This design was run with modified .lib files in place of the original ASAP7 PDK's. Gate delays, capacitances and power were changed (see the excerpt below), so these are not the results of the original ASAP7. The PDK's .lef, .gds and wire RC files are unchanged.

## src/rtl/hazard_scoreboard_if.sv

```systemverilog
// Decode-to-hazard-unit bundle: decode fields in, stall/forwarding decisions and stall count out.
interface hazard_scoreboard_if #(
    parameter int REG_ADDR_W  = 3,
    parameter int STALL_CNT_W = 16
);
    // Handshake: id_valid qualifies every id_* field in the same cycle; stall is the
    // same-cycle "not ready" answer, so an instruction moves on only when id_valid & ~stall.
    logic                   id_valid;
    logic [REG_ADDR_W-1:0]  id_rs;
    logic [REG_ADDR_W-1:0]  id_rt;
    logic                   id_rs_used;
    logic                   id_rt_used;
    logic [REG_ADDR_W-1:0]  id_rd;
    logic                   id_reg_wrt;
    logic                   id_is_load;
    logic                   mem_done;
    logic                   flush;
    logic                   stall;
    logic [1:0]             fwd_rs_sel;
    logic [1:0]             fwd_rt_sel;
    logic [STALL_CNT_W-1:0] stall_count;

    modport master (
        output id_valid, id_rs, id_rt, id_rs_used, id_rt_used, id_rd,
               id_reg_wrt, id_is_load, mem_done, flush,
        input  stall, fwd_rs_sel, fwd_rt_sel, stall_count
    );

    modport slave (
        input  id_valid, id_rs, id_rt, id_rs_used, id_rt_used, id_rd,
               id_reg_wrt, id_is_load, mem_done, flush,
        output stall, fwd_rs_sel, fwd_rt_sel, stall_count
    );
endinterface

```

## src/rtl/hazard_scoreboard.sv

```systemverilog
// Decode-stage data-hazard unit: shift-register scoreboard of in-flight destinations.
// Define FORWARD_BYPASS_EN for load-use-only stalls with forwarding selects; default stalls on every match.
module hazard_scoreboard #(
    parameter int REG_ADDR_W  = 3,
    parameter int DEPTH       = 2,   // legal range 1..3 (fits the 2-bit selects)
    parameter int STALL_CNT_W = 16
) (
    input logic               clk,
    input logic               rst_n,
    hazard_scoreboard_if.slave bus
);
    logic [DEPTH:1]          sb_wr;
    logic [REG_ADDR_W-1:0]   sb_rd [1:DEPTH];
    logic [DEPTH:1]          rs_match;
    logic [DEPTH:1]          rt_match;
    logic                    haz;
    logic                    stall;
    logic                    accept;
    logic [1:0]              rs_sel;
    logic [1:0]              rt_sel;
    logic [STALL_CNT_W-1:0]  stall_count;

    always_comb begin
        rs_match = '0;
        rt_match = '0;
        for (int k = 1; k <= DEPTH; k++) begin
            rs_match[k] = sb_wr[k] & (sb_rd[k] == bus.id_rs) & bus.id_rs_used;
            rt_match[k] = sb_wr[k] & (sb_rd[k] == bus.id_rt) & bus.id_rt_used;
        end
    end

`ifdef FORWARD_BYPASS_EN
    logic [DEPTH:1] sb_ld;

    // Only a load one stage ahead cannot be bypassed; everything else forwards.
    assign haz = sb_ld[1] & (rs_match[1] | rt_match[1]);

    // Scan oldest to youngest so the youngest producer overrides.
    always_comb begin
        rs_sel = '0;
        rt_sel = '0;
        for (int k = DEPTH; k >= 1; k--) begin
            if (rs_match[k]) rs_sel = 2'(k);
            if (rt_match[k]) rt_sel = 2'(k);
        end
        if (stall) begin
            rs_sel = '0;
            rt_sel = '0;
        end
    end

    always_ff @(posedge clk) begin
        if (!rst_n) begin
            sb_ld <= '0;
        end else if (bus.mem_done) begin
            for (int k = DEPTH; k >= 2; k--) sb_ld[k] <= sb_ld[k-1];
            sb_ld[1] <= accept & bus.id_is_load;
        end
    end
`else
    logic unused_ld;

    assign haz       = (|rs_match) | (|rt_match);
    assign rs_sel    = '0;
    assign rt_sel    = '0;
    assign unused_ld = bus.id_is_load;
`endif

    assign stall  = ~bus.mem_done | (bus.id_valid & ~bus.flush & haz);
    assign accept = bus.id_valid & ~bus.flush & ~haz;

    // A frozen memory holds every entry; otherwise a stalled or flushed slot becomes a bubble.
    always_ff @(posedge clk) begin
        if (!rst_n) begin
            sb_wr <= '0;
            for (int k = 1; k <= DEPTH; k++) sb_rd[k] <= '0;
        end else if (bus.mem_done) begin
            for (int k = DEPTH; k >= 2; k--) begin
                sb_wr[k] <= sb_wr[k-1];
                sb_rd[k] <= sb_rd[k-1];
            end
            sb_wr[1] <= accept & bus.id_reg_wrt;
            sb_rd[1] <= accept ? bus.id_rd : '0;
        end
    end

    always_ff @(posedge clk) begin
        if (!rst_n) begin
            stall_count <= '0;
        end else if (stall && bus.id_valid && !(&stall_count)) begin
            stall_count <= stall_count + 1'b1;
        end
    end

    assign bus.stall       = stall;
    assign bus.fwd_rs_sel  = rs_sel;
    assign bus.fwd_rt_sel  = rt_sel;
    assign bus.stall_count = stall_count;
endmodule

```

## src/flat_wrapper.sv

```systemverilog
// flat-port wrapper written by rule: the top's interface ports become plain ports
module hazard_scoreboard_flat 
#(
    parameter int REG_ADDR_W  = 3,
    parameter int DEPTH       = 2,                                               
    parameter int STALL_CNT_W = 16
)
  (clk, rst_n, bus_id_valid, bus_id_rs, bus_id_rt, bus_id_rs_used, bus_id_rt_used, bus_id_rd, bus_id_reg_wrt, bus_id_is_load, bus_mem_done, bus_flush, bus_stall, bus_fwd_rs_sel, bus_fwd_rt_sel, bus_stall_count);
  hazard_scoreboard_if #(.REG_ADDR_W(REG_ADDR_W), .STALL_CNT_W(STALL_CNT_W)) bus_i ();
  input logic clk;
  input logic rst_n;
  input wire logic [$bits(bus_i.id_valid)-1:0] bus_id_valid;
  input wire logic [$bits(bus_i.id_rs)-1:0] bus_id_rs;
  input wire logic [$bits(bus_i.id_rt)-1:0] bus_id_rt;
  input wire logic [$bits(bus_i.id_rs_used)-1:0] bus_id_rs_used;
  input wire logic [$bits(bus_i.id_rt_used)-1:0] bus_id_rt_used;
  input wire logic [$bits(bus_i.id_rd)-1:0] bus_id_rd;
  input wire logic [$bits(bus_i.id_reg_wrt)-1:0] bus_id_reg_wrt;
  input wire logic [$bits(bus_i.id_is_load)-1:0] bus_id_is_load;
  input wire logic [$bits(bus_i.mem_done)-1:0] bus_mem_done;
  input wire logic [$bits(bus_i.flush)-1:0] bus_flush;
  output wire logic [$bits(bus_i.stall)-1:0] bus_stall;
  output wire logic [$bits(bus_i.fwd_rs_sel)-1:0] bus_fwd_rs_sel;
  output wire logic [$bits(bus_i.fwd_rt_sel)-1:0] bus_fwd_rt_sel;
  output wire logic [$bits(bus_i.stall_count)-1:0] bus_stall_count;
  assign bus_i.id_valid = bus_id_valid;
  assign bus_i.id_rs = bus_id_rs;
  assign bus_i.id_rt = bus_id_rt;
  assign bus_i.id_rs_used = bus_id_rs_used;
  assign bus_i.id_rt_used = bus_id_rt_used;
  assign bus_i.id_rd = bus_id_rd;
  assign bus_i.id_reg_wrt = bus_id_reg_wrt;
  assign bus_i.id_is_load = bus_id_is_load;
  assign bus_i.mem_done = bus_mem_done;
  assign bus_i.flush = bus_flush;
  assign bus_stall = bus_i.stall;
  assign bus_fwd_rs_sel = bus_i.fwd_rs_sel;
  assign bus_fwd_rt_sel = bus_i.fwd_rt_sel;
  assign bus_stall_count = bus_i.stall_count;
  hazard_scoreboard #(.REG_ADDR_W(REG_ADDR_W), .DEPTH(DEPTH), .STALL_CNT_W(STALL_CNT_W)) u_core (.clk(clk), .rst_n(rst_n), .bus(bus_i));
endmodule
```

## config.mk

```make
export PLATFORM = asap7
export DESIGN_NAME = hazard_scoreboard_flat
export DESIGN_NICKNAME = d
export VERILOG_FILES = /design/src/rtl/hazard_scoreboard_if.sv /design/src/rtl/hazard_scoreboard.sv /design/src/flat_wrapper.sv
export SDC_FILE = /design/constraint.sdc
export NUM_CORES = 1
export LEC_CHECK = 0
export ABC_CLOCK_PERIOD_IN_PS = 245
export BUFFER_PORTS_ARGS = -buffer_cell BUFx2_ASAP7_75t_R
export CORE_UTILIZATION = 49
export CORNER = TC
export DETAILED_ROUTE_END_ITERATION = 8
export PLACE_DENSITY = 0.8
export SLEW_MARGIN = 20
export SYNTH_ARGS = -nofsm -noshare
export SYNTH_HDL_FRONTEND = slang
export SYNTH_SLANG_ARGS = --single-unit
export TC_NLDM_LIB_FILES = /design/modified/asap7sc7p5t_AO_RVT_TT_nldm_211120.lib /design/modified/asap7sc7p5t_INVBUF_RVT_TT_nldm_220122.lib /design/modified/asap7sc7p5t_OA_RVT_TT_nldm_211120.lib /design/modified/asap7sc7p5t_SIMPLE_RVT_TT_nldm_211120.lib /design/modified/asap7sc7p5t_SEQ_RVT_TT_nldm_220123.lib
export TNS_END_PERCENT = 100
```

## constraint.sdc

```tcl
# times in ps, capacitances in fF
create_clock -name clk -period 245 [get_ports clk]
set_input_delay 12.25 -clock clk [delete_from_list [all_inputs] [get_ports clk]]
set_output_delay 12.25 -clock clk [all_outputs]
set_load 5 [all_outputs]
```

## asap7_excerpts/config.mk

```make
# Excerpt of asap7/config.mk
# A value set with ?= is a default, which the design's own settings replace.
export DONT_USE_CELLS          = *x1p*_ASAP7* *xp*_ASAP7*
export DONT_USE_CELLS          += SDF* ICG*
export PLACE_DENSITY ?= 0.60
export MIN_ROUTING_LAYER       ?= M2
export MIN_CLK_ROUTING_LAYER   ?= M4
export MAX_ROUTING_LAYER       ?= M7
```

## asap7_excerpts/tech.lef

```lef
# Excerpt of asap7/lef/asap7_tech_1x_201209.lef
LAYER M1
  TYPE ROUTING ;
  DIRECTION VERTICAL ;
  PITCH 0.036 ;
  WIDTH 0.018 ;
END M1
LAYER M2
  TYPE ROUTING ;
  DIRECTION HORIZONTAL ;
  WIDTH 0.018 ;
  PITCH 0.045 0.036 ;
END M2
LAYER M3
  TYPE ROUTING ;
  DIRECTION VERTICAL ;
  PITCH 0.036 ;
  WIDTH 0.018 ;
END M3
LAYER M4
  TYPE ROUTING ;
  DIRECTION HORIZONTAL ;
  PITCH 0.048 ;
  WIDTH 0.024 ;
END M4
LAYER M5
  TYPE ROUTING ;
  DIRECTION VERTICAL ;
  PITCH 0.048 ;
  WIDTH 0.024 ;
END M5
LAYER M6
  TYPE ROUTING ;
  DIRECTION HORIZONTAL ;
  PITCH 0.064 ;
  WIDTH 0.032 ;
END M6
LAYER M7
  TYPE ROUTING ;
  DIRECTION VERTICAL ;
  PITCH 0.064 ;
  WIDTH 0.032 ;
  TYPE ROUTING ;
  DIRECTION VERTICAL ;
END M7
# Excerpt of asap7/lef/asap7sc7p5t_28_R_1x_220121a.lef
SITE asap7sc7p5t
  CLASS CORE ;
  SIZE 0.054 BY 0.270 ;
END asap7sc7p5t
```

## asap7_excerpts/setRC.tcl

```tcl
# Excerpt of asap7/setRC.tcl
# Resistance in kohm and capacitance in fF, per um of wire. Final timing uses extracted values instead.
set_layer_rc -layer M2 -resistance 4.62311E-02 -capacitance 1.84542E-01
set_layer_rc -layer M3 -resistance 3.63251E-02 -capacitance 1.53955E-01
set_layer_rc -layer M4 -resistance 2.03083E-02 -capacitance 1.89434E-01
set_layer_rc -layer M5 -resistance 1.93005E-02 -capacitance 1.71593E-01
set_layer_rc -layer M6 -resistance 1.18619E-02 -capacitance 1.76146E-01
set_layer_rc -layer M7 -resistance 1.25311E-02 -capacitance 1.47030E-01
set_wire_rc -signal -resistance 3.23151E-02 -capacitance 1.73323E-01
set_wire_rc -clock -resistance 5.13971E-02 -capacitance 1.44549E-01
```

## asap7_excerpts/modified/cells.lib

```liberty
/* Modified .lib (not the original ASAP7 values) */
/* An excerpt, not the whole library; the values are the modified ones that the flow read. Cells:
   for some kinds of gate, the type with the most total area after synthesis (run 1). Some cells of
   the worst setup path after layout (run 1) are included. Some of that path's arcs have their delay
   table, with only the index points near the path's slews and loads. The other tables are samples,
   cut to their first index points. Units and nominal conditions, the same in each file, are given
   once. Everything else is left out. */
/* /design/modified/asap7sc7p5t_AO_RVT_TT_nldm_211120.lib (modified) */
library (asap7sc7p5t_AO_RVT_TT_nldm_211120) {
  delay_model : table_lookup;
  capacitive_load_unit (1,ff);
  leakage_power_unit : "1pW";
  time_unit : "1ps";
  voltage_unit : "1V";
  input_threshold_pct_fall : 50;
  input_threshold_pct_rise : 50;
  nom_voltage : 0.7;
  output_threshold_pct_fall : 50;
  output_threshold_pct_rise : 50;
  slew_lower_threshold_pct_fall : 10;
  slew_lower_threshold_pct_rise : 10;
  slew_upper_threshold_pct_fall : 90;
  slew_upper_threshold_pct_rise : 90;
  lu_table_template (delay_template_7x7_x1) {
    variable_1 : input_net_transition;
    variable_2 : total_output_net_capacitance;
  }
  cell (AO21x1_ASAP7_75t_R) {
    area : 0.08748;
    leakage_power () {
      value : 241.453;
    }
    pin (Y) {
      direction : output;
      function : "(A1 * A2) + (B)";
      timing () {
        related_pin : "A1";
        timing_sense : positive_unate;
        timing_type : combinational;
        cell_rise (delay_template_7x7_x1) {
          index_1 ("5, 10");
          index_2 ("0.72, 1.44");
          values ( \
            "13.6311, 16.3065", \
            "14.5368, 17.211" \
          );
        }
      }
    }
    pin (A1) {
      direction : input;
      capacitance : 0.45038;
    }
    pin (A2) {
      direction : input;
      capacitance : 0.461716;
    }
    pin (B) {
      direction : input;
      capacitance : 0.462297;
    }
  }
}
/* /design/modified/asap7sc7p5t_INVBUF_RVT_TT_nldm_220122.lib (modified) */
library (asap7sc7p5t_INVBUF_RVT_TT_nldm_211120) {
  lu_table_template (delay_template_7x7_x1) {
    variable_1 : input_net_transition;
    variable_2 : total_output_net_capacitance;
  }
  power_lut_template (power_template_7x7_x1) {
    variable_1 : input_transition_time;
    variable_2 : total_output_net_capacitance;
  }
  cell (BUFx2_ASAP7_75t_R) {
    area : 0.0729;
    leakage_power () {
      value : 184.175;
    }
    pin (Y) {
      direction : output;
      function : "A";
      internal_power () {
        related_pin : "A";
        rise_power (power_template_7x7_x1) {
          index_1 ("5, 10, 20");
          index_2 ("1.44, 2.88, 5.76");
          values ( \
            "0.175531, 0.183925, 0.191505", \
            "0.171849, 0.179547, 0.188131", \
            "0.164187, 0.1691, 0.174612" \
          );
        }
      }
    }
    pin (A) {
      direction : input;
      capacitance : 0.42208;
    }
  }
  cell (BUFx3_ASAP7_75t_R) {
    area : 0.08748;
    pin (Y) {
      direction : output;
      function : "A";
      timing () {
        related_pin : "A";
        timing_sense : positive_unate;
        timing_type : combinational;
        cell_fall (delay_template_7x7_x1) {
          index_1 ("20, 40");
          index_2 ("1.44, 2.88, 5.76");
          values ( \
            "18.4989, 20.3586, 23.4972", \
            "23.712, 25.6684, 28.911" \
          );
        }
      }
    }
    pin (A) {
      direction : input;
      capacitance : 0.497376;
    }
  }
  cell (INVx1_ASAP7_75t_R) {
    area : 0.04374;
    leakage_power () {
      value : 63.9485;
    }
    pin (Y) {
      direction : output;
      function : "!A";
      timing () {
        related_pin : "A";
        timing_sense : negative_unate;
        timing_type : combinational;
        cell_rise (delay_template_7x7_x1) {
          index_1 ("5, 10");
          index_2 ("0.72, 1.44");
          values ( \
            "6.63086, 9.4476", \
            "8.35139, 11.1513" \
          );
        }
      }
    }
    pin (A) {
      direction : input;
      capacitance : 0.502142;
    }
  }
}
/* /design/modified/asap7sc7p5t_OA_RVT_TT_nldm_211120.lib (modified) */
library (asap7sc7p5t_OA_RVT_TT_nldm_211120) {
  lu_table_template (delay_template_7x7_x1) {
    variable_1 : input_net_transition;
    variable_2 : total_output_net_capacitance;
  }
  cell (OA211x2_ASAP7_75t_R) {
    area : 0.11664;
    leakage_power () {
      value : 234.5;
    }
    pin (Y) {
      direction : output;
      function : "(A1 * B * C) + (A2 * B * C)";
      timing () {
        related_pin : "A1";
        timing_sense : positive_unate;
        timing_type : combinational;
        cell_rise (delay_template_7x7_x1) {
          index_1 ("5, 10");
          index_2 ("1.44, 2.88");
          values ( \
            "22.9233, 26.5714", \
            "24.1511, 27.8038" \
          );
        }
      }
    }
    pin (A1) {
      direction : input;
      capacitance : 0.385593;
    }
    pin (A2) {
      direction : input;
      capacitance : 0.408357;
    }
    pin (B) {
      direction : input;
      capacitance : 0.311111;
    }
    pin (C) {
      direction : input;
      capacitance : 0.319519;
    }
  }
}
/* /design/modified/asap7sc7p5t_SIMPLE_RVT_TT_nldm_211120.lib (modified) */
library (asap7sc7p5t_SIMPLE_RVT_TT_nldm_211120) {
  lu_table_template (delay_template_7x7_x1) {
    variable_1 : input_net_transition;
    variable_2 : total_output_net_capacitance;
  }
  power_lut_template (power_template_7x7_x1) {
    variable_1 : input_transition_time;
    variable_2 : total_output_net_capacitance;
  }
  cell (AND4x1_ASAP7_75t_R) {
    area : 0.10206;
    leakage_power () {
      value : 103.183;
    }
    pin (Y) {
      direction : output;
      function : "(A * B * C * D)";
    }
    pin (A) {
      direction : input;
      capacitance : 0.505427;
    }
    pin (B) {
      direction : input;
      capacitance : 0.469643;
    }
    pin (C) {
      direction : input;
      capacitance : 0.466908;
    }
    pin (D) {
      direction : input;
      capacitance : 0.482612;
    }
  }
  cell (AND5x1_ASAP7_75t_R) {
    area : 0.11664;
    pin (Y) {
      direction : output;
      function : "(A * B * C * D * E)";
      timing () {
        related_pin : "A";
        timing_sense : positive_unate;
        timing_type : combinational;
        cell_rise (delay_template_7x7_x1) {
          index_1 ("20, 40");
          index_2 ("5.76, 11.52, 23.04");
          values ( \
            "64.3298, 90.2364, 140.48", \
            "70.2026, 96.1267, 146.378" \
          );
        }
      }
    }
    pin (A) {
      direction : input;
      capacitance : 0.438136;
    }
    pin (B) {
      direction : input;
      capacitance : 0.397513;
    }
    pin (C) {
      direction : input;
      capacitance : 0.396724;
    }
    pin (D) {
      direction : input;
      capacitance : 0.397947;
    }
    pin (E) {
      direction : input;
      capacitance : 0.42927;
    }
  }
  cell (NAND2x1_ASAP7_75t_R) {
    area : 0.08748;
    leakage_power () {
      value : 209.842;
    }
    pin (Y) {
      direction : output;
      function : "(!A) + (!B)";
      timing () {
        related_pin : "A";
        timing_sense : negative_unate;
        timing_type : combinational;
        cell_rise (delay_template_7x7_x1) {
          index_1 ("5, 10, 20");
          index_2 ("0.72, 1.44, 2.88");
          values ( \
            "8.09414, 10.4062, 14.9158", \
            "9.43215, 11.8201, 16.3146", \
            "12.2855, 14.6285, 19.1787" \
          );
        }
      }
    }
    pin (A) {
      direction : input;
      capacitance : 0.960478;
    }
    pin (B) {
      direction : input;
      capacitance : 0.960621;
    }
  }
  cell (NOR2x1_ASAP7_75t_R) {
    area : 0.08748;
    leakage_power () {
      value : 147.713;
    }
    pin (Y) {
      direction : output;
      function : "(!A * !B)";
      timing () {
        related_pin : "B";
        timing_sense : negative_unate;
        timing_type : combinational;
        cell_rise (delay_template_7x7_x1) {
          index_1 ("5, 10, 20");
          index_2 ("1.44, 2.88");
          values ( \
            "7.7024, 11.6387", \
            "8.78329, 12.677", \
            "10.9194, 14.9199" \
          );
        }
      }
    }
    pin (A) {
      direction : input;
      capacitance : 1.04141;
    }
    pin (B) {
      direction : input;
      capacitance : 1.05787;
    }
  }
  cell (OR2x2_ASAP7_75t_R) {
    area : 0.08748;
    pin (Y) {
      direction : output;
      function : "(A) + (B)";
      timing () {
        related_pin : "B";
        timing_sense : positive_unate;
        timing_type : combinational;
        cell_rise (delay_template_7x7_x1) {
          index_1 ("10, 20, 40");
          index_2 ("1.44, 2.88, 5.76");
          values ( \
            "19.9736, 23.4994, 29.7004", \
            "23.3909, 26.8239, 33.0074", \
            "29.077, 32.5833, 38.8302" \
          );
        }
      }
    }
    pin (A) {
      direction : input;
      capacitance : 0.567523;
    }
    pin (B) {
      direction : input;
      capacitance : 0.583256;
    }
  }
  cell (OR4x1_ASAP7_75t_R) {
    area : 0.10206;
    leakage_power () {
      value : 117.252;
    }
    pin (Y) {
      direction : output;
      function : "(A) + (B) + (C) + (D)";
    }
    pin (A) {
      direction : input;
      capacitance : 0.667716;
    }
    pin (B) {
      direction : input;
      capacitance : 0.618078;
    }
    pin (C) {
      direction : input;
      capacitance : 0.61351;
    }
    pin (D) {
      direction : input;
      capacitance : 0.6353;
    }
  }
  cell (TIELOx1_ASAP7_75t_R) {
    area : 0.04374;
    leakage_power () {
      value : 1.87082;
    }
    pin (L) {
      direction : output;
      function : "0";
    }
  }
  cell (XNOR2x2_ASAP7_75t_R) {
    area : 0.16038;
    leakage_power () {
      value : 283.844;
    }
    pin (Y) {
      direction : output;
      function : "(A * B) + (!A * !B)";
      timing () {
        related_pin : "A";
        timing_sense : positive_unate;
        timing_type : combinational;
        when : "B";
        cell_rise (delay_template_7x7_x1) {
          index_1 ("5, 10");
          index_2 ("1.44, 2.88, 5.76");
          values ( \
            "24.5785, 28.7265, 35.8499", \
            "25.8744, 30.0219, 37.1467" \
          );
        }
      }
      internal_power () {
        related_pin : "B";
        when : "!A";
        rise_power (power_template_7x7_x1) {
          index_1 ("5, 10, 20");
          index_2 ("1.44, 2.88");
          values ( \
            "0.426031, 0.43285", \
            "0.422587, 0.429123", \
            "0.417515, 0.424051" \
          );
        }
      }
    }
    pin (A) {
      direction : input;
      capacitance : 0.943475;
    }
    pin (B) {
      direction : input;
      capacitance : 0.912138;
    }
  }
}
/* /design/modified/asap7sc7p5t_SEQ_RVT_TT_nldm_220123.lib (modified) */
library (asap7sc7p5t_SEQ_RVT_TT_nldm_220123) {
  lu_table_template (delay_template_7x7) {
    variable_1 : input_net_transition;
    variable_2 : total_output_net_capacitance;
  }
  power_lut_template (passive_power_template_7x1) {
    variable_1 : input_transition_time;
  }
  cell (DFFHQNx1_ASAP7_75t_R) {
    area : 0.2916;
    leakage_power () {
      value : 255.008;
    }
    pin (QN) {
      direction : output;
      function : "IQN";
      timing () {
        related_pin : "CLK";
        timing_sense : non_unate;
        timing_type : rising_edge;
        cell_fall (delay_template_7x7) {
          index_1 ("20, 40, 80");
          index_2 ("0.72, 1.44");
          values ( \
            "31.7562, 35.0528", \
            "35.3079, 38.5994", \
            "40.1639, 43.4734" \
          );
        }
      }
    }
    pin (CLK) {
      direction : input;
      capacitance : 0.512715;
      internal_power () {
        when : "(!D * !QN)";
        fall_power (passive_power_template_7x1) {
          index_1 ("5, 10");
          values ( \
            "0.367256, 0.365059" \
          );
        }
      }
    }
    pin (D) {
      direction : input;
      capacitance : 0.603528;
    }
    ff (IQN,IQNN) {
      clocked_on : "CLK";
      next_state : "!D";
    }
  }
}
```

Results with the modified .lib:
# Cells and area after synthesis (run 1), for the excerpt's cell types
[synth_cell_usage]
columns = ["cell_type", "count", "area_um2"]
rows = [
  ["DFFHQNx1", 24, 6.998],
  ["XNOR2x2", 12, 1.925],
  ["BUFx2", 21, 1.531],
  ["NAND2x1", 13, 1.137],
  ["AND4x1", 11, 1.123],
  ["INVx1", 23, 1.006],
  ["AO21x1", 10, 0.875],
  ["OA211x2", 7, 0.816],
  ["OR4x1", 7, 0.714],
  ["AND5x1", 5, 0.583],
  ["NOR2x1", 6, 0.525],
  ["OR2x2", 3, 0.262],
  ["BUFx3", 1, 0.087],
  ["TIELOx1", 1, 0.044],
  ["other types (12)", 35, 3.951],
  ["total", 179, 21.578],
]

# Cell delays on the worst setup path of the routed design (run 1)
# With extracted wires. A load is pins plus wire; the timer also models wire resistance, so a delay can differ from the table's value at that load.
[layout_launch]
kind = "reg2reg"
launch_clk_at_ps = 40.8
[layout_path_arcs]
columns = ["cell_type", "arc", "edges", "wire_delay_in_ps", "in_slew_ps", "load_cap_fF", "cell_delay_ps"]
rows = [
  ["DFFHQNx1", "CLK->QN", "rise->fall", 0.0, 36.8, 1.30, 37.3],
  ["OR5x1", "E->Y", "fall->fall", 0.1, 14.9, 1.87, 55.1],
  ["BUFx3", "A->Y", "fall->fall", 0.3, 25.8, 1.67, 20.3],
  ["NOR2x1", "B->Y", "fall->rise", 0.1, 7.5, 1.68, 8.8],
  ["AND3x1", "C->Y", "rise->rise", 0.2, 13.3, 1.72, 32.8],
  ["AND5x1", "A->Y", "rise->rise", 0.1, 23.8, 1.28, 45.3],
  ["AND4x1", "C->Y", "rise->rise", 0.1, 23.5, 0.60, 35.1],
  ["OR2x2", "B->Y", "rise->rise", 0.0, 15.8, 0.72, 20.2],
]
[layout_capture]
arrival_ps = 296.7
required_time_ps = 281.5
setup_slack_ps = -15.2

Results with the modified .lib:
==> results of run 1 <==
## per-stage QoR
step / total power [mW] / area, µm² / instances / utilization, %
after CTS: 0.1705 / 27.82 / 278 / 65.16
after detailed placement: 0.1147 / 25.38 / 260 / 59.46
final: 0.1725 / 28.85 / 287 / 67.59
after global placement: 0.1142 / 25.38 / 260 / 59.46
after global routing: 0.1779 / 28.85 / 287 / 67.59
after floorplan: 0.1082 / 21.84 / 182 / -
## metal layers
| metal | vias to the layer above | share of wire [%] | GRT usage, % |
|---|---|---|---|
| M7 | - | 0 | 0 |
| M6 | 0 | 0 | 0 |
| M5 | 0 | 3.9 | 2.908 |
| M4 | 27 | 8.2 | 1.851 |
| M3 | 101 | 50 | 15.39 |
| M2 | 963 | 37 | 15.15 |
| M1 | 723 | - | - |
## cells by family (layout without fill, tap and decap cells)
group | Yosys count | after routing | share of synthesized area, %
AO/OA/AOI/OAI | 32 | 32 | 16.55
XOR/XNOR | 12 | 12 | 8.919
buffers and inverters | 49 | 105 | 14.86
flip-flops | 24 | 24 | 32.43
other | 1 | 4 | 0.2027
AND/OR/NAND/NOR | 61 | 62 | 27.03
## path summary, 6_finish.rpt
kind	startpoint	end	slack [ps]	cells past startpoint
hold reg to reg	u_core.bus.stall_count[0]	u_core.bus.stall_count[0]	48	2
setup / recovery	u_core.bus.stall_count[4]	u_core.bus.stall_count[13]	-15	7
setup reg to reg	u_core.bus.stall_count[4]	u_core.bus.stall_count[13]	-15	7
hold / removal	rst_n	u_core.bus.stall_count[10]	13	2
## power breakdown
part           total (mW)  internal [mW]  switching [mW]
combinational      0.0456         0.0251          0.0205
sequential         0.0769         0.0751         0.00185
clock              0.0499         0.0140          0.0360
total               0.173          0.114          0.0583
## worst register-to-register path, stage delays in order (launching register included)
cell	delay [ps]
DFFHQNx1	37
OR5x1	55
BUFx3	21
NOR2x1	9
AND3x1	33
AND5x1	45
AND4x1	35
OR2x2	20
## registers in the layout (all words and copies together), names as in the netlist
| register | count |
|---|---|
| u_core.sb_wr | 2 |
| u_core.bus.stall_count | 16 |
| u_core.sb_rd | 6 |
## Yosys cell counts (2+ instances only)
cell type	instances	share of area, %
BUFx2	21	7.1
DFFHQNx1	24	32
AO21x1	10	4.1
AO32x1	4	2.2
AND3x2	2	0.95
OR5x1	2	1.1
AND4x1	11	5.2
NAND2x1	13	5.3
AND5x1	5	2.7
AOI211x1	2	1.6
XNOR2x2	12	8.9
AND2x2	3	1.2
AOI21x1	3	1.6
OR4x1	7	3.3
OA211x2	7	3.8
INVx1	23	4.7
NOR2x1	6	2.4
AND3x1	9	3.6
BUFx6f	4	2.7
OA21x2	3	1.4
OR2x2	3	1.2
## area by class of cell
type	instances	area share, %
inverter	23	3.487
sequential	24	24.25
multi-input combinational	106	41.08
tie	4	0.6064
clock inverter	1	0.2021
clock buffer	3	0.7580
timing repair buffer	78	24.76
tap	48	4.851
## timing repair
action | CTS | global route
hold buffers | 5 | 3
gates cloned | 1 | 1
setup buffers | 8 | 5
endpoints found under the hold margin | 4 | 3
gates resized for setup | 15 | 2
pin swaps | 13 | 13
endpoints found under the setup margin | 16 | 16
==> impl_metrics.env, run 1 <==
export IMPL_status="complete, but fails checks"
export IMPL_violations="negative setup slack"
export IMPL_fin_tns_setup_ps=-173.5
export IMPL_grt_max_degree=27
export IMPL_grt_remaining_overflow=0
export IMPL_grt_first_pass_wirelength_um=717
export IMPL_critPathTopFamily="simple AND/OR/NAND/NOR gates"
export IMPL_critPathMaxStageDelay_ps=55
export IMPL_grt_pass1_vias=1696
export IMPL_tightest_slew_ps=64.96
export IMPL_hold_slack_ps=12.84
export IMPL_wl_m2_um=173
export IMPL_crit_type="reg -> reg"
export IMPL_start_util_pct=50.55
export IMPL_total_leakage_power_nw=38.95
export IMPL_port_buffers=33
export IMPL_die_h_um=8.636
export IMPL_max_slew_margin_pct=79.70
export IMPL_ir_drop_uv=2059
export IMPL_slowest_stage="OR5x1"
export IMPL_grt_usage_pct=7.309
export IMPL_die_x_um=8.636
export IMPL_final_cell_mix="BUFx2 (43), BUFx3 (30), DFFHQNx1 (24), INVx1 (23), NAND2x1 (13)"
export IMPL_cts_tree="done"
export IMPL_syn_area_um2=21.58
export IMPL_yosysWarnings=1
export IMPL_path_max_fanout=3
export IMPL_async_flop_share_pct=0
export IMPL_core_rowCount=24
export IMPL_io_pins=39
export IMPL_clk_latency_ps=41
export IMPL_area_growth_synth_to_final_pct=33.72
export IMPL_cp_end_kind="register"
export IMPL_ant_nets=0
export IMPL_min_path_type="in -> reg"
export IMPL_synthCells=179
export IMPL_cp_required_ps=282
export IMPL_nNetsFinal=258
export IMPL_setup_ws_ps=-15.19
export IMPL_finalSetupViolations=16
export IMPL_fin_skew_ps=4.477
export IMPL_via_per_inst=6.321
export IMPL_cts_buffer_depth=2
export IMPL_wl_m3_um=235
export IMPL_cts_num_sinks=24
export IMPL_synth_area_per_cell_um2=0.1205
export IMPL_pwr_density_cell_nw_per_um2=5979
export IMPL_root_buffer="BUFx2"
export IMPL_hpwl_um=328.9
export IMPL_drt_initial_drc_count=20
export IMPL_period_minus_slack_ps=260.2
export IMPL_hold_viol_final=0
export IMPL_rsz0062_at_grt="yes"
export IMPL_ys_ff_latch=24
export IMPL_num_vias=1814
export IMPL_dr_wl_m4_um=38
export IMPL_core_area_um2=42.69
export IMPL_gp_congestion=0.5028
export IMPL_register_area_um2=6.998
export IMPL_fmaxAchievable_ghz=3.843
export IMPL_cts_inserted_buffers=3
export IMPL_n_antenna_cell=0
export IMPL_slew_violations=0
export IMPL_clk_pin_slew_ps=37
export IMPL_dpl_worst_slack_ps=-16.62
export IMPL_start_kind="register"
export IMPL_yosys_cell_types_count=26
export IMPL_drtPass1Iterations=4
export IMPL_htree_levels=1
export IMPL_arrival_ps=297
export IMPL_cap_violations=0
export IMPL_multi_input_area_um2=11.85
export IMPL_synth_seq_area_share_pct=32.43
export IMPL_cp_num_buf_inv=1
export IMPL_synth_main_ff_cell="DFFHQNx1"
export IMPL_fill_cells=222
export IMPL_drive_gt1_share_pct=48.12
export IMPL_die_area_um2=74.58
export IMPL_crit_chain="OR5x1 > BUFx3 > NOR2x1 > AND3x1 > AND5x1 > AND4x1 > OR2x2"
export IMPL_final_common_cell="BUFx2"
export IMPL_wire_per_inst_um=1.624
export IMPL_drt_total_wl_um=466
export IMPL_remaining_drc_errors=0
export IMPL_fin_crit_sh_pct=106.2
No activity file was read; power rests on OpenSTA's default activity.
==> run 2: changes to the inputs <==
--- a/config.mk
+++ b/config.mk
@@ -5,12 +5,13 @@
 export SDC_FILE = /design/constraint.sdc
 export NUM_CORES = 1
 export LEC_CHECK = 0
+export ABC_AREA = 1
 export ABC_CLOCK_PERIOD_IN_PS = 245
 export BUFFER_PORTS_ARGS = -buffer_cell BUFx2_ASAP7_75t_R
-export CORE_UTILIZATION = 49
+export CORE_UTILIZATION = 51
 export CORNER = TC
 export DETAILED_ROUTE_END_ITERATION = 8
-export PLACE_DENSITY = 0.8
+export PLACE_DENSITY = 0.81
 export SLEW_MARGIN = 20
 export SYNTH_ARGS = -nofsm -noshare
 export SYNTH_HDL_FRONTEND = slang
Results with the modified .lib:
==> impl_metrics.env, run 2 <==
export IMPL_gp_congestion=0.5090
export IMPL_cts_tree="done"
export IMPL_fin_skew_ps=5.342
export IMPL_synth_area_per_cell_um2=0.1156
export IMPL_cp_end_kind="output port"
export IMPL_grt_max_degree=17
export IMPL_total_leakage_power_nw=42.30
export IMPL_yosys_cell_types_count=23
export IMPL_async_flop_share_pct=0
export IMPL_synthTopCellsByArea="DFFHQNx1 (25%), NOR2x1 (13%), AOI21x1 (9.8%)"
export IMPL_root_buffer="BUFx2"
export IMPL_combPwrFrac_pct=23.5
export IMPL_hold_viol_final=0
export IMPL_yosys_area_share_adder_pct=0
export IMPL_worst_r2r_path_depth=9
export IMPL_fin_crit_sh_pct=95.53
export IMPL_die_h_um=9.468
export IMPL_fmaxAchievable_ghz=4.273
export IMPL_power_internal_mw=0.1034
export IMPL_clkPwrFrac_pct=32.5
export IMPL_die_x_um=9.468
export IMPL_grt_util_m3_pct=13.34
export IMPL_yosys_top_cells_count="INVx1 (47), NOR2x1 (42), AOI21x1 (24), DFFHQNx1 (24), NAND2x1 (22)"
export IMPL_cp_required_ps=233
export IMPL_dp_cells=327
export IMPL_ant_nets=0
export IMPL_tightest_slew_ps=54.21
export IMPL_grt_usage_pct=6.686
export IMPL_fin_tns_setup_ps=0
export IMPL_fin_cells=341
export IMPL_dpl_worst_slack_ps=33.59
export IMPL_min_path_type="in -> reg"
export IMPL_cts_inserted_buffers=3
export IMPL_synth_main_ff_cell="DFFHQNx1"
export IMPL_final_common_cell="INVx1"
export IMPL_status="finished clean"
export IMPL_core_area_um2=53.93
export IMPL_synth_comb_area_leader="simple AND/OR/NAND/NOR gates"
export IMPL_ir_drop_uv=2231
export IMPL_htree_levels=1
export IMPL_clk_latency_ps=44
export IMPL_cts_buffer_depth=2
export IMPL_cap_violations=0
export IMPL_via_per_inst=5.589
export IMPL_max_slew_margin_pct=83.06
export IMPL_arrival_ps=222
export IMPL_clk_pin_slew_ps=42
export IMPL_hold_depth=3
export IMPL_grt_pass1_vias=1911
export IMPL_yosysWarnings=1
export IMPL_grt_use_m4_pct=2.359
export IMPL_start_kind="register"
export IMPL_drt_total_wl_um=463
export IMPL_grt_first_pass_wirelength_um=775
export IMPL_core_rowCount=27
export IMPL_synth_seq_area_share_pct=24.60
export IMPL_rsz0062_at_grt="no"
export IMPL_power_mw=0.1736
export IMPL_remaining_drc_errors=0
export IMPL_synth_top_area_share_pct=24.60
export IMPL_swShare_pct=40.42
export IMPL_top_register="u_core.bus.stall_count"
export IMPL_yosys_area_share_simple_pct=32.96
export IMPL_area_growth_synth_to_final_pct=16.20
export IMPL_start_util_pct=52.75
export IMPL_path_max_fanout=7
export IMPL_slew_violations=0
export IMPL_synthCells=246
export IMPL_drtPass1Iterations=3
export IMPL_hold_slack_ps=2.233
export IMPL_synth_largest_area_cell="DFFHQNx1"
export IMPL_synth_most_common_cell="INVx1"
export IMPL_synth_xor_area_share_pct=6.766
export IMPL_period_minus_slack_ps=234.0
export IMPL_synth_compound_area_share_pct=22.91
export IMPL_drt_initial_drc_count=17
export IMPL_pwr_density_cell_nw_per_um2=5253
export IMPL_num_vias=1906
export IMPL_fill_cells=309
export IMPL_die_area_um2=89.64
export IMPL_finalSetupViolations=0
export IMPL_io_pins=39
export IMPL_largest_reg_flops=16
export IMPL_final_cell_mix="INVx1 (47), BUFx2 (44), NOR2x1 (41), AOI21x1 (24)"
export IMPL_wire_per_inst_um=1.358
export IMPL_cts_num_sinks=24
export IMPL_switching_power_mw=0.07018
export IMPL_m2_usage_pct=14.32
export IMPL_ys_ff_latch=24
export IMPL_seq_power_share_pct=44.1
export IMPL_n_antenna_cell=0
export IMPL_nNetsFinal=306
export IMPL_port_buffers=33
export IMPL_grt_remaining_overflow=0
export IMPL_syn_area_um2=28.45
export IMPL_setup_ws_ps=10.96
export IMPL_hpwl_um=370.6
export IMPL_reg_top3="u_core.bus.stall_count (16), u_core.sb_rd (6), u_core.sb_wr (2)"
export IMPL_crit_type="reg -> out"
export IMPL_grt_busiest_layer="M2"
export IMPL_drive_gt1_share_pct=31.36
[run 2: cell types whose count changed in the layout (fill, tap and decap cells not counted), sizes merged, moves of 19 or more]
cell   change
BUF       -29
NOR2      +38
OAI21     +19
INV       +27
AOI21     +21
NAND2     +20
[run 2: cells by family (layout without fill, tap and decap cells)]
group                     after synthesis  in the layout
other                                   1              4
xor gates and xnor gates               12             12
buffers and inverters                  65            103
DFF                                    24             24
and+or+nand+nor                        89             89
AOI/OAI and AO/OA                      55             55
[run 2: cell type report]
type / count / area [µm²] / share of cell area [%]
Clock buffer: 3 / 0.2187 / 0.6617
Inverter: 50 / 2.231 / 6.749
Tie cell: 4 / 0.1750 / 0.5293
Clock inverter: 1 / 0.08748 / 0.2647
Multi-Input combinational cell: 156 / 17.88 / 54.08
Timing Repair Buffer: 49 / 3.864 / 11.69
Sequential cell: 24 / 7.028 / 21.26
Tap cell: 54 / 1.575 / 4.764
[run 2: timing repair]
action                     4_1_cts  5_1_grt
setup endpoints to repair        1        1
setup buffers                    0        2
hold buffers                     8        0
gates resized for setup          2        1
hold endpoints to repair         4        0
[run 2: stage by stage]
step	util (%)	area (µm²)
global placement	59.15	31.90
floorplan	-	28.58
detailed placement	59.15	31.90
finish	61.29	33.05
global route	61.29	33.05
CTS	60.85	32.82
[run 2: routing by layer]
layer | routed length [µm] | vias up
M1 | - | 820
M2 | 188 | 1000
M3 | 223 | 64
M4 | 31 | 22
M5 | 19 | 0
M6 | 0 | 0
M7 | 0 | -
[run 2: worst paths after layout]
kind              slack [ps]                 startpoint                   endpoint
hold / removal             2               bus_mem_done            u_core.sb_wr[2]
setup / recovery          11         u_core.sb_rd[1][0]                  bus_stall
setup reg to reg          30  u_core.bus.stall_count[0]  u_core.bus.stall_count[6]
hold reg to reg           39            u_core.sb_wr[1]            u_core.sb_wr[1]
[run 2: power groups by stage]
stage	logic [mW]	clock network, mW	registers [mW]
2_1_floorplan	0.0302	0	0.0793
3_3_place_gp	0.0378	0	0.0800
3_5_place_dp	0.0381	0	0.0800
4_1_cts	0.0403	0.0568	0.0766
5_1_grt	0.0428	0.0600	0.0766
6_report	0.0408	0.0563	0.0765
[run 2: critical path: stages (launching register included)]
cell	delay (ps)
DFFHQNx2	51
NOR2x1	14
INVx1	10
NAND2x1	13
NOR3x1	10
OAI21x1	17
AOI21x1	15
NOR2x2	15
INVx1	9
BUFx2	22
==> run 3: changes to the inputs <==
--- a/config.mk
+++ b/config.mk
@@ -8,6 +8,7 @@
 export ABC_AREA = 1
 export ABC_CLOCK_PERIOD_IN_PS = 245
 export BUFFER_PORTS_ARGS = -buffer_cell BUFx2_ASAP7_75t_R
+export CORE_ASPECT_RATIO = 0.7
 export CORE_UTILIZATION = 51
 export CORNER = TC
 export DETAILED_ROUTE_END_ITERATION = 8
@@ -17,4 +18,4 @@
 export SYNTH_HDL_FRONTEND = slang
 export SYNTH_SLANG_ARGS = --single-unit
 export TC_NLDM_LIB_FILES = /design/modified/asap7sc7p5t_AO_RVT_TT_nldm_211120.lib /design/modified/asap7sc7p5t_INVBUF_RVT_TT_nldm_220122.lib /design/modified/asap7sc7p5t_OA_RVT_TT_nldm_211120.lib /design/modified/asap7sc7p5t_SIMPLE_RVT_TT_nldm_211120.lib /design/modified/asap7sc7p5t_SEQ_RVT_TT_nldm_220123.lib
-export TNS_END_PERCENT = 100
+export TNS_END_PERCENT = 20
Results with the modified .lib:
==> impl_metrics.env, run 3 (synthesis results as in run 2) <==
export IMPL_status="finished clean"
export IMPL_power_internal_mw=0.1019
export IMPL_seq_power_share_pct=45.9
export IMPL_drt_total_wl_um=443
export IMPL_fmaxAchievable_ghz=4.298
export IMPL_root_buffer="BUFx2"
export IMPL_power_mw=0.1669
export IMPL_grt_first_pass_wirelength_um=757
export IMPL_grt_remaining_overflow=0
export IMPL_drtPass1Iterations=2
export IMPL_cts_num_sinks=24
export IMPL_r2r_start="u_core.bus.stall_count[0]"
export IMPL_die_h_um=8.248
export IMPL_io_pins=39
export IMPL_ant_nets=0
export IMPL_wl_m3_um=195
export IMPL_combPwrFrac_pct=23.8
export IMPL_reg_top3="u_core.bus.stall_count (16), u_core.sb_rd (6), u_core.sb_wr (2)"
export IMPL_drive_gt1_share_pct=30.77
export IMPL_core_area_um2=52.60
export IMPL_tightest_slew_ps=87.67
export IMPL_crit_type="reg -> out"
export IMPL_dr_wl_m4_um=27
export IMPL_slew_violations=0
export IMPL_total_leakage_power_nw=41.58
export IMPL_fill_cells=285
export IMPL_hpwl_um=371.3
export IMPL_die_area_um2=90.12
export IMPL_rsz0062_at_grt="no"
export IMPL_path_max_fanout=8
export IMPL_switching_power_mw=0.06494
export IMPL_cap_violations=0
export IMPL_num_vias=1876
export IMPL_wl_m2_um=201
export IMPL_final_common_cell="INVx1"
export IMPL_die_x_um=10.93
export IMPL_grt_usage_pct=6.345
export IMPL_hold_slack_ps=4.724
export IMPL_r2r_slack_ps=43
export IMPL_max_slew_margin_pct=72.60
export IMPL_via_per_inst=5.685
export IMPL_drt_initial_drc_count=28
export IMPL_min_path_type="in -> reg"
export IMPL_final_cell_mix="INVx1 (47), BUFx2 (44), NOR2x1 (41), AOI21x1 (24), DFFHQNx1 (23)"
export IMPL_cp_required_ps=233
export IMPL_cp_endpoint="bus_stall"
export IMPL_pwr_density_cell_nw_per_um2=5132
export IMPL_cp_end_kind="output port"
export IMPL_clk_pin_slew_ps=36
export IMPL_clkPwrFrac_pct=30.3
export IMPL_crit_reg2reg_capture="u_core.bus.stall_count[15]"
export IMPL_worst_r2r_path_depth=9
export IMPL_n_antenna_cell=0
export IMPL_fin_crit_sh_pct=94.96
export IMPL_wire_per_inst_um=1.342
export IMPL_hold_viol_final=0
export IMPL_cts_tree="done"
export IMPL_gp_congestion=0.5000
export IMPL_fin_tns_setup_ps=0
export IMPL_grt_max_degree=17
export IMPL_crit_path_start="u_core.sb_rd[1][0]"
export IMPL_remaining_drc_errors=0
export IMPL_grt_pass1_vias=1821
export IMPL_fin_skew_ps=3.932
export IMPL_top_register="u_core.bus.stall_count"
export IMPL_arrival_ps=220
export IMPL_nNetsFinal=305
export IMPL_clk_latency_ps=41
export IMPL_area_growth_synth_to_final_pct=14.30
export IMPL_swShare_pct=38.92
export IMPL_port_buffers=33
export IMPL_start_kind="register"
export IMPL_cts_inserted_buffers=3
export IMPL_finalSetupViolations=0
export IMPL_period_minus_slack_ps=232.7
export IMPL_cts_buffer_depth=2
export IMPL_start_util_pct=54.07
export IMPL_htree_levels=1
export IMPL_largest_reg_flops=16
export IMPL_core_rowCount=22
export IMPL_ir_drop_uv=2779
[run 3: through the flow]
stage          util (%)  std cells  setup slack (ps)  cell area [µm²]
6_report          61.81        330             12.34            32.51
5_1_grt           61.81        330            0.9420            32.51
4_1_cts           61.67        330             1.860            32.44
3_5_place_dp      59.70        316             36.62            31.41
3_3_place_gp      59.70        316             38.13            31.41
2_1_floorplan         -        249             23.20            28.58
[run 3: worst min path at each step]
stage,startpoint,to,slack [ps],cells after the start
after global routing,bus_mem_done,u_core.sb_rd[2][1],4,3
after global placement,bus_id_reg_wrt,u_core.sb_wr[1],32,3
final,bus_mem_done,u_core.sb_rd[2][0],5,3
after detailed placement,bus_id_reg_wrt,u_core.sb_wr[1],31,3
after CTS,bus_mem_done,u_core.sb_rd[2][1],4,3
after floorplan,bus_id_rd[0],u_core.sb_rd[1][0],16,2
[run 3: layer usage]
layer	vias up	part of all wire, %	GRT usage, %
M7	-	0	0
M6	0	0	0
M5	0	4.1	1.764
M4	25	6.1	2.205
M3	68	44	11.62
M2	964	45	15.30
M1	819	-	-
[run 3: power groups by stage]
stage	combinational (mW)	sequential, mW	clock [mW]
CTS	0.0398	0.0766	0.0524
global placement	0.0369	0.0801	0
finish	0.0397	0.0766	0.0505
global route	0.0417	0.0767	0.0552
detailed placement	0.0372	0.0801	0
floorplan	0.0302	0.0793	0
[run 3: worst max-delay path, cell delays in order (launching register included)]
cell	delay (ps)
DFFHQNx1	51
NOR2x1	16
INVx1	10
NAND2x1	12
NOR3x1	9
OAI21x1	16
AOI21x1	15
NOR2x2	16
INVx1	10
BUFx2	23
[run 3: repair_timing]
| item | CTS | global route |
|---|---|---|
| endpoints found under the hold margin | 4 | 0 |
| setup buffers | 2 | 0 |
| endpoints found under the setup margin | 1 | 1 |
| hold buffers | 8 | 0 |
| resized for setup | 0 | 2 |
[run 3: cell type report]
type                            instances  area, µm²  share of cell area, %
Tie cell                                4     0.1750                 0.5381
Inverter                               50      2.231                  6.861
Sequential cell                        24      7.013                  21.57
Clock buffer                            3     0.2187                 0.6726
Timing Repair Buffer                   48      3.660                  11.26
Multi-Input combinational cell        156      17.88                  54.98
Clock inverter                          1    0.05832                 0.1794
Tap cell                               44      1.283                  3.946
